### config.mk
export PLATFORM = ihp-sg13g2
export DESIGN_NAME = usb2_ep_sched
export DESIGN_NICKNAME = d
export VERILOG_FILES = /design/src/rtl/usb2_pkg.sv /design/src/rtl/usb2_ep_toggle.sv /design/src/rtl/usb2_ep_sched.sv
export SDC_FILE = /design/constraint.sdc
export NUM_CORES = 1
export LEC_CHECK = 0
export BUFFER_PORTS_ARGS = -buffer_cell sg13g2_buf_2
export CAP_MARGIN = 25
export CORE_AREA = 18 18 109 112
export DETAILED_ROUTE_END_ITERATION = 7
export DIE_AREA = 0 0 127 130
export HOLD_SLACK_MARGIN = 0.08
export PLACE_DENSITY = 0.76
export SETUP_SLACK_MARGIN = 0.3
export SYNTH_ARGS = -nofsm -noshare
export SYNTH_HDL_FRONTEND = slang
export SYNTH_SLANG_ARGS = --single-unit
### constraint.sdc
create_clock -name phy_clk -period 1.5 [get_ports phy_clk]
set_input_delay 0.3 -clock phy_clk [delete_from_list [all_inputs] [get_ports phy_clk]]
set_output_delay 0.3 -clock phy_clk [all_outputs]
set_load 0.01 [all_outputs]
### src/rtl/usb2_pkg.sv
// Shared USB 2.0 definitions: PID codes, endpoint scheduler FSM states and
// endpoint index width helper.
package usb2_pkg;

  localparam logic [3:0] PID_OUT   = 4'hE;
  localparam logic [3:0] PID_IN    = 4'h6;
  localparam logic [3:0] PID_SOF   = 4'hA;
  localparam logic [3:0] PID_SETUP = 4'h2;
  localparam logic [3:0] PID_PING  = 4'hB;
  localparam logic [3:0] PID_DATA0 = 4'hC;
  localparam logic [3:0] PID_DATA1 = 4'h4;
  localparam logic [3:0] PID_ACK   = 4'hD;
  localparam logic [3:0] PID_NAK   = 4'h5;
  localparam logic [3:0] PID_STALL = 4'h1;

  typedef enum logic [1:0] {
    ST_IDLE,
    ST_RX_DATA,
    ST_TX_DATA,
    ST_RESP
  } state_t;

  function automatic int ep_idx_w(input int n);
    return (n <= 2) ? 1 : $clog2(n);
  endfunction

endpackage

### src/rtl/usb2_ep_toggle.sv
// Per-endpoint data-toggle bits with indexed read, indexed flip and
// per-endpoint clear; a clear beats a flip on the same endpoint.
module usb2_ep_toggle
  import usb2_pkg::*;
#(
  parameter int NUM_EP = 4
) (
  input  logic                          phy_clk,
  input  logic                          reset_n,
  input  logic [ep_idx_w(NUM_EP)-1:0]   rd_idx,
  output logic                          rd_bit,
  input  logic                          flip_en,
  input  logic [ep_idx_w(NUM_EP)-1:0]   flip_idx,
  input  logic [NUM_EP-1:0]             clr
);

  logic [NUM_EP-1:0] tog;

  always_ff @(posedge phy_clk or negedge reset_n) begin
    if (!reset_n) begin
      tog <= '0;
    end else begin
      for (int unsigned i = 0; i < NUM_EP; i++) begin
        if (clr[i])
          tog[i] <= 1'b0;
        else if (flip_en && (32'(flip_idx) == i))
          tog[i] <= ~tog[i];
      end
    end
  end

  assign rd_bit = tog[rd_idx];

endmodule

### src/rtl/usb2_ep_sched.sv
// USB 2.0 endpoint scheduler: routes tokens to endpoint strobes, tracks data
// toggles and chooses the handshake/data PID returned to the host.
module usb2_ep_sched
  import usb2_pkg::*;
#(
  parameter int NUM_EP       = 4,
  parameter int DATA_TIMEOUT = 96,
  parameter int HS_TIMEOUT   = 96
) (
  input  logic              phy_clk,
  input  logic              reset_n,
  input  logic              tok_valid,
  input  logic [3:0]        tok_pid,
  input  logic [3:0]        tok_ep,
  input  logic              data_done,
  input  logic              data_ok,
  input  logic [3:0]        data_pid,
  input  logic              hs_valid,
  input  logic [3:0]        hs_pid,
  input  logic [NUM_EP-1:0] ep_xfer_ready,
  input  logic [NUM_EP-1:0] ep_stall,
  input  logic [NUM_EP-1:0] toggle_clr,
  output logic [NUM_EP-1:0] ep_xfer_in,
  output logic [NUM_EP-1:0] ep_xfer_out,
  output logic [NUM_EP-1:0] ep_xfer_out_ok,
  output logic [NUM_EP-1:0] ep_rx_drop,
  output logic [3:0]        ep_sel,
  output logic              resp_valid,
  output logic [3:0]        resp_pid,
  output logic              busy
);

  localparam int EW = ep_idx_w(NUM_EP);
  localparam logic [7:0] DATA_LIM = 8'(DATA_TIMEOUT - 1);
  localparam logic [7:0] HS_LIM   = 8'(HS_TIMEOUT - 1);

  state_t            state, nxt_state;
  logic [3:0]        nxt_sel;
  logic              cur_tog, nxt_tog;
  logic              cur_setup, nxt_setup;
  logic              cur_nak, nxt_nak;
  logic [7:0]        tmr, nxt_tmr;
  logic              arm, nxt_arm;
  logic [3:0]        arm_pid, nxt_arm_pid;
  logic [NUM_EP-1:0] nxt_xin, nxt_xout, nxt_ok, nxt_drop;
  logic              flip_en, setup_clr, tog_rd, tok_hit, data_good;
  logic [NUM_EP-1:0] tok_oh, sel_oh, clr_all;
  logic [3:0]        exp_data;

  assign tok_hit  = tok_valid && ({28'd0, tok_ep} < 32'(NUM_EP));
  assign tok_oh   = NUM_EP'(1) << tok_ep;
  assign sel_oh   = NUM_EP'(1) << ep_sel;
  assign exp_data = cur_tog ? PID_DATA1 : PID_DATA0;
  // A SETUP payload that is not DATA0 is handled exactly like a CRC failure.
  assign data_good = data_ok && !(cur_setup && (data_pid != PID_DATA0));
  assign busy     = (state != ST_IDLE);

  always_comb begin
    clr_all    = toggle_clr;
    clr_all[0] = toggle_clr[0] | setup_clr;
  end

  usb2_ep_toggle #(.NUM_EP(NUM_EP)) u_toggle (
    .phy_clk  (phy_clk),
    .reset_n  (reset_n),
    .rd_idx   (tok_ep[EW-1:0]),
    .rd_bit   (tog_rd),
    .flip_en  (flip_en),
    .flip_idx (ep_sel[EW-1:0]),
    .clr      (clr_all)
  );

  always_comb begin
    nxt_state   = state;
    nxt_sel     = ep_sel;
    nxt_tog     = cur_tog;
    nxt_setup   = cur_setup;
    nxt_nak     = cur_nak;
    nxt_tmr     = (tmr == 8'hFF) ? tmr : tmr + 8'd1;
    nxt_arm     = 1'b0;
    nxt_arm_pid = arm_pid;
    nxt_xin     = ep_xfer_in;
    nxt_xout    = ep_xfer_out;
    nxt_ok      = '0;
    nxt_drop    = '0;
    flip_en     = 1'b0;
    setup_clr   = 1'b0;

    unique case (state)
      ST_IDLE: begin
        if (tok_hit) begin
          case (tok_pid)
            PID_SETUP: if (tok_ep == 4'd0) begin
              nxt_sel   = tok_ep;
              setup_clr = 1'b1;
              nxt_tog   = 1'b0;
              nxt_setup = 1'b1;
              nxt_nak   = 1'b0;
              nxt_xin   = tok_oh;
              nxt_state = ST_RX_DATA;
            end
            PID_OUT: begin
              nxt_sel   = tok_ep;
              nxt_tog   = tog_rd;
              nxt_setup = 1'b0;
              nxt_nak   = 1'b0;
              if (ep_stall[tok_ep[EW-1:0]]) begin
                {nxt_arm, nxt_arm_pid} = {1'b1, PID_STALL};
                nxt_state = ST_RESP;
              end else if (!ep_xfer_ready[tok_ep[EW-1:0]]) begin
                // NAK goes out now; the data packet is still swallowed in RX.
                {nxt_arm, nxt_arm_pid} = {1'b1, PID_NAK};
                nxt_nak   = 1'b1;
                nxt_state = ST_RX_DATA;
              end else begin
                nxt_xin   = tok_oh;
                nxt_state = ST_RX_DATA;
              end
            end
            PID_IN: begin
              nxt_sel   = tok_ep;
              nxt_state = ST_RESP;
              if (ep_stall[tok_ep[EW-1:0]]) begin
                {nxt_arm, nxt_arm_pid} = {1'b1, PID_STALL};
              end else if (!ep_xfer_ready[tok_ep[EW-1:0]]) begin
                {nxt_arm, nxt_arm_pid} = {1'b1, PID_NAK};
              end else begin
                {nxt_arm, nxt_arm_pid} = {1'b1, tog_rd ? PID_DATA1 : PID_DATA0};
                nxt_xout  = tok_oh;
                nxt_state = ST_TX_DATA;
              end
            end
            PID_PING: begin
              nxt_sel   = tok_ep;
              nxt_arm   = 1'b1;
              nxt_state = ST_RESP;
              if (ep_stall[tok_ep[EW-1:0]])           nxt_arm_pid = PID_STALL;
              else if (ep_xfer_ready[tok_ep[EW-1:0]]) nxt_arm_pid = PID_ACK;
              else                                    nxt_arm_pid = PID_NAK;
            end
            default: ;
          endcase
        end
      end
      ST_RX_DATA: begin
        if (data_done) begin
          nxt_xin   = '0;
          nxt_state = ST_IDLE;
          if (cur_nak || !data_good) begin
            nxt_drop = sel_oh;
          end else begin
            {nxt_arm, nxt_arm_pid} = {1'b1, PID_ACK};
            nxt_state = ST_RESP;
            if (data_pid == exp_data) flip_en  = 1'b1;
            else                      nxt_drop = sel_oh;
          end
        end else if (tmr >= DATA_LIM) begin
          nxt_xin   = '0;
          nxt_drop  = sel_oh;
          nxt_state = ST_IDLE;
        end
      end
      ST_TX_DATA: begin
        if (hs_valid) begin
          nxt_xout  = '0;
          nxt_state = ST_IDLE;
          if (hs_pid == PID_ACK) begin
            flip_en = 1'b1;
            nxt_ok  = sel_oh;
          end
        end else if (tmr >= HS_LIM) begin
          nxt_xout  = '0;
          nxt_state = ST_IDLE;
        end
      end
      ST_RESP: nxt_state = ST_IDLE;
      default: nxt_state = ST_IDLE;
    endcase

    if (nxt_state != state) nxt_tmr = '0;
  end

  always_ff @(posedge phy_clk or negedge reset_n) begin
    if (!reset_n) begin
      state          <= ST_IDLE;
      ep_sel         <= '0;
      cur_tog        <= 1'b0;
      cur_setup      <= 1'b0;
      cur_nak        <= 1'b0;
      tmr            <= '0;
      arm            <= 1'b0;
      arm_pid        <= '0;
      ep_xfer_in     <= '0;
      ep_xfer_out    <= '0;
      ep_xfer_out_ok <= '0;
      ep_rx_drop     <= '0;
      resp_valid     <= 1'b0;
      resp_pid       <= '0;
    end else begin
      state          <= nxt_state;
      ep_sel         <= nxt_sel;
      cur_tog        <= nxt_tog;
      cur_setup      <= nxt_setup;
      cur_nak        <= nxt_nak;
      tmr            <= nxt_tmr;
      arm            <= nxt_arm;
      arm_pid        <= nxt_arm_pid;
      ep_xfer_in     <= nxt_xin;
      ep_xfer_out    <= nxt_xout;
      ep_xfer_out_ok <= nxt_ok;
      ep_rx_drop     <= nxt_drop;
      resp_valid     <= arm;
      resp_pid       <= arm ? arm_pid : 4'h0;
    end
  end

endmodule
==> results of run 1 <==
## per-layer routing
metal | up-vias | wire length [um] | track usage
Metal3 | 54 | 3885 | 0.1155
Metal5 | - | 0 | 0
Metal4 | 0 | 267 | 0
Metal2 | 896 | 4276 | 0.1716
Metal1 | 1076 | - | -
## worst min path at each step
stage	slack, ps	depth (start not counted)	endpoint
final	230	0	resp_valid
after global routing	240	0	resp_valid
after CTS	230	0	resp_valid
after detailed placement	220	0	resp_valid
after global placement	220	0	resp_valid
after floorplan	210	0	resp_valid
## sequential cells by signal, indices dropped and copies added (netlist names), 4 cells and up
name	cells
tmr	8
ep_rx_drop	4
ep_sel	4
ep_xfer_in	4
ep_xfer_out	4
ep_xfer_out_ok	4
u_toggle.tog	4
## cell type report
type / instances / area [um^2]
Clock buffer: 9 / 130.6
Clock inverter: 3 / 16.33
Fill cell: 407 / 2965
Inverter: 15 / 81.65
Multi-Input combinational cell: 176 / 2030
Sequential cell: 45 / 2208
Tie cell: 1 / 7.258
Timing Repair Buffer: 90 / 791.1
## timing repair
| action | 4_1_cts | 5_1_grt |
|---|---|---|
| pin swaps | 3 | 8 |
| setup buffers | 4 | 13 |
| endpoints found under the setup margin | 25 | 30 |
| gates resized for setup | 4 | 4 |
## layout by cell type (no fill, tap or decap), drive strengths merged
cell type / instances
or2: 3
inv: 18
nand4: 5
nor2b: 6
mux4: 3
mux2: 19
nand2b: 7
nor4: 9
nand3b: 3
a221oi: 1
nor2: 26
tielo: 1
dfrbpq: 45
and3: 5
or4: 1
a21o: 4
and4: 2
a21oi: 14
buf: 99
or3: 3
nand2: 16
a22oi: 2
nor3: 14
nand3: 5
xnor2: 2
and2: 13
o21ai: 13
## through the flow
step	utilization	total power, mW	setup slack [ps]	instance area (um^2)
2_1_floorplan	-	2.153	236.1	4391
3_3_place_gp	0.5999	2.281	82.79	4937
3_5_place_dp	0.5999	2.290	33.30	4937
4_1_cts	0.6265	2.769	308.0	5157
5_1_grt	0.6398	2.880	262.9	5265
6_report	0.6398	2.771	306.1	5265
## worst max-delay path: cells and delay by family
kind | cells | cell delay [ps]
compound gates | 3 | 340
mux | 1 | 300
buf+inv | 2 | 190
simple gates | 1 | 130
## logic make-up after synthesis
group	synth area share
simple gates	0.2660
buf+inv	0.03268
mux	0.1060
compound gates	0.07791
other cells	0.001676
flops	0.5090
xor+xnor	0.006703
## power breakdown
group          switching (mW)  internal, mW
Combinational           0.199         0.205
Sequential             0.0767          1.81
Clock                   0.255         0.226
==> reports/results.ini, run 1 <==
[run_status]
outcome=finished, final reports clean

[routing]
dr.first_iter.drc_count=169
first_pass_iters=4
vias=2026
route.detailed.drc=0
routedWlPerCell_um=24.86
routed_wirelength_mm=8.428
via_per_inst=5.976
ant_nets=0

[synth]
yosys.area.top_type=dfrbpq_1
synth_seq_area_share=0.5090
syn_nets=275
synth_area_um2=4331
synth_area_leaders=dfrbpq_1 (51%), mux2_1 (8.0%), nor2_1 (4.0%)
avgSynthCellArea_um2=17.97
yosysUniqueCellTypes=35
ys_top_cells_by_count=dfrbpq_1 (45), nor2_1 (24), mux2_1 (19), nand2_1 (16), inv_1 (15)
yosys.cell_count.top_type=dfrbpq_1
ys_ff_latch=45
synth.top_cell.area_share=0.5090
syn_inst=241
yosysWarnings=1
ys.flop_type=dfrbpq_1

[grt]
grt_pass1_wl_mm=12.87
antenna_found_initial=0
track_usage=0.07043
grt-ovfl-total=0
grt_start_max_net_pins=9
grt_pass1_vias=2007

[worst_setup_path]
crit_end=tmr[2]
worst_ep_required_time_ps=1590
cp-startpoint=tok_ep[0]
r2r-start=state[1]
path_cells=buf_2 -> mux4_1 -> o21ai_1 -> a21o_1 -> a21oi_2 -> buf_8 -> nor4_2
critPathSlowestCell=mux4_1
end_kind=register
crit_arrival_ps=1280
path_class=in2reg
reg2reg_depth=6
path_max_fanout=8
reg2reg_slack_ps=340
worstReg2RegEnd=ep_xfer_out[2]
cpPeakStageDelay_ps=300
cp-start-kind=input pin

[clock_network]
numCtsBuffers=9
clk_latency_ps=230
ctsHoldBuffers=0
cts_htree_levels=3
cts_sinks=45
cts_tree=done
path_clk_slew_ps=50
clockBufferDepth=2
cts-root-buf=buf_4

[sta]
max_freq_mhz=837.6
skew_ps=7.453
setup-violations-final=0
drv_fanout=0
layout_min_cycle_time_ps=1194
rsz0062_at_grt=true
slew_headroom=0.9079
drv_slew=0
setup_tns_ps=0
whs_ps=229.3
period_share=0.7959
worst-slew-pin-transition_ps=230.9
hold_viol_final=0

[place]
place_hpwl_mm=6.582
portBuffers=58
dp_cells=310
gp_congestion=0.5738

[die]
die_w_um=127
die_height_um=130
num_rows=24
start_util=0.5262
die-area_um2=16510
coreArea_um2=8230
tap_cells=0
ios=60

[finish]
antenna_cells=0
area_growth_pct=21.58
finalNetCount=372
fin_cells=339
drive_above_1_share=0.2861

[worst_hold_path]
min-delay-path-class=reg2reg
min_from=arm

[flow_run]
drv_cap=0

[power]
leakage_nw=216.7
pwr_density_cell_nw_per_um2=526.2
ir_drop_v=0.004789

No activity file was read; power rests on OpenSTA's default activity.
==> run 2, diff against run 1 <==
==> constraint.sdc (replaced) <==
create_clock -name phy_clk -period 1.1 [get_ports phy_clk]
set_input_delay 0.22 -clock phy_clk [delete_from_list [all_inputs] [get_ports phy_clk]]
set_output_delay 0.22 -clock phy_clk [all_outputs]
set_load 0.01 [all_outputs]
==> reports/results.ini, run 2 (synthesis gave the netlist of run 1 again) <==
[finish]
drive_above_1_share=0.3542  ; +0.06808
finalNetCount=445  ; +20%
antenna_cells=0  ; unchanged
top_register=tmr
fill_cells=348  ; -14%
postLayoutCellArea_um2=6115  ; +16%
area_growth_pct=41.18
fin_util=0.7429  ; +0.1032
largest_reg_flops=8  ; unchanged
final_common_cell=buf_1
final_cell_mix=buf_1 (79), buf_2 (75), dfrbpq_1 (35)

[worst_hold_path]
min-delay-path-class=in2reg

[place]
place_hpwl_mm=6.990  ; +6.2%
gp_congestion=0.5288  ; -7.8%
dpl_cell_area_um2=5458  ; +11%
portBuffers=58  ; unchanged

[grt]
grt_pass1_wl_mm=14.87  ; +15%
grt-ovfl-total=0  ; unchanged
antenna_found_initial=0  ; unchanged
track_usage=0.08199  ; +0.01156
grt_start_max_net_pins=9  ; unchanged
grt_pass1_vias=2325  ; +16%

[worst_setup_path]
cp-startpoint=state[1]
r2r-start=state[1]
reg2reg_depth=8  ; +2
path_max_fanout=4  ; -4
worst_ep_required_time_ps=1210  ; -380 ps
path_class=reg2reg
crit_arrival_ps=1310  ; +30 ps
cp-start-kind=register
end_kind=register
crit_end=tmr[0]
worstReg2RegEnd=tmr[0]
reg2reg_slack_ps=-100  ; -440 ps

[die]
die_w_um=127  ; unchanged
die-area_um2=16510  ; unchanged
start_util=0.5262  ; unchanged
num_rows=24  ; unchanged
die_height_um=130  ; unchanged
ios=60  ; unchanged
tap_cells=0  ; unchanged
coreArea_um2=8230  ; unchanged

[power]
power_switching_mw=0.8338  ; +57%
seq_power_share=0.629  ; -0.052
leakage_nw=179.2  ; -17%
ir_drop_v=0.006426  ; +34%
power.share.clock=0.177  ; +0.003
p_int_mw=3.221  ; +44%
swShare=0.2056  ; +0.01422
pwr_density_cell_nw_per_um2=663.2  ; +26%
power_frac_comb=0.195  ; +0.049

[sta]
hold_viol_final=0  ; unchanged
period_share=1.087
skew_ps=12.93  ; +5.476 ps
rsz0062_at_grt=true
setup-violations-final=33  ; +33
max_freq_mhz=836.0
layout_min_cycle_time_ps=1196
slew_headroom=0.9271  ; +0.01921
drv_slew=0  ; unchanged
worst-slew-pin-transition_ps=182.8  ; -48.18 ps
worst_slack_ps=-96.11  ; -402.2 ps
drv_fanout=0  ; unchanged

[clock_network]
path_clk_slew_ps=60  ; about the same
cts_tree=done
cts_sinks=45  ; unchanged
cts-root-buf=buf_4
clk_latency_ps=230  ; about the same
numCtsBuffers=9  ; unchanged
cts_htree_levels=3  ; unchanged
clockBufferDepth=2  ; unchanged

[routing]
ant_nets=0  ; unchanged
dr_wl_metal3_mm=3.914  ; +0.75%
routed_wirelength_mm=10.19  ; +21%
vias=2412  ; +19%
route.detailed.drc=0  ; unchanged
dr.first_iter.drc_count=144  ; -15%
via_per_inst=5.812  ; -2.8%
wl_metal2_mm=5.644  ; +32%
metal4_length_um=636  ; +140%
routedWlPerCell_um=24.56  ; -1.2%
first_pass_iters=4  ; unchanged

[run_status]
outcome=complete, but fails checks
violations=negative setup slack

[flow_run]
drv_cap=0  ; unchanged

[run 2: cell count changes in the layout (fill, tap and decap cells not counted), sizes merged]
cell / delta
buf: +76
[run 2: through the flow]
step	worst slack (ps)	hold WS [ps]	instances	TNS [ps]	power, mW
final	-96.11	225.9	415	-1724	4.055
after global routing	-171.9	206.8	415	-4462	4.207
after CTS	-14.16	214.8	404	-91.75	3.985
after detailed placement	-255.6	225.2	368	-6029	3.228
after global placement	-223.2	215.5	368	-5211	3.213
after floorplan	-82.56	208.9	241	-1375	2.946
[run 2: timing repair]
item	in CTS	in global routing
pin swaps	18	13
gates cloned	0	0
endpoints found under the setup margin	44	46
resized for setup	26	19
hold endpoints to repair	0	0
hold buffers	0	0
setup buffers	21	11
[run 2: worst max-delay path, stage by stage, from the launching register on]
cell and delay (ps):
dfrbpq_2 200, nor2_2 90, nand4_1 120, buf_2 120, buf_1 80, a21o_1 140, a21oi_2 140, buf_2 140
nor3_2 40
[run 2: how the worst min path moves through the flow]
| stage | from | endpoint | slack, ps | depth (start not counted) |
|---|---|---|---|---|
| 2_1_floorplan | arm | resp_valid | 210 | 0 |
| 3_3_place_gp | arm | resp_valid | 220 | 0 |
| 3_5_place_dp | arm | resp_valid | 230 | 0 |
| 4_1_cts | toggle_clr[3] | u_toggle.tog[3] | 210 | 3 |
| 5_1_grt | toggle_clr[1] | u_toggle.tog[1] | 210 | 3 |
| 6_report | toggle_clr[2] | u_toggle.tog[2] | 230 | 3 |
[run 2: layout make-up]
cell class | instances | area [um^2] | area share
sequential | 45 | 2223 | 0.3635
multi-input combinational | 176 | 2130 | 0.3484
timing repair buffer | 163 | 1479 | 0.2418
clock buffer | 12 | 152.4 | 0.02493
inverter | 15 | 107.1 | 0.01751
clock inverter | 3 | 16.33 | 0.002671
tie | 1 | 7.258 | 0.001187
[run 2: routing by layer]
layer	GRT usage	vias up	part of all wire
Metal5	0	-	0
Metal4	0	0	0.062
Metal3	0.1166	124	0.38
Metal2	0.2226	1056	0.55
Metal1	-	1232	-
[run 2: power by group through the flow]
stage               logic, mW  clock network, mW  registers, mW
finish                  0.790              0.716           2.55
CTS                     0.725              0.722           2.54
floorplan               0.355                  0           2.59
detailed placement      0.661                  0           2.57
global route            0.851              0.797           2.56
global placement        0.647                  0           2.57
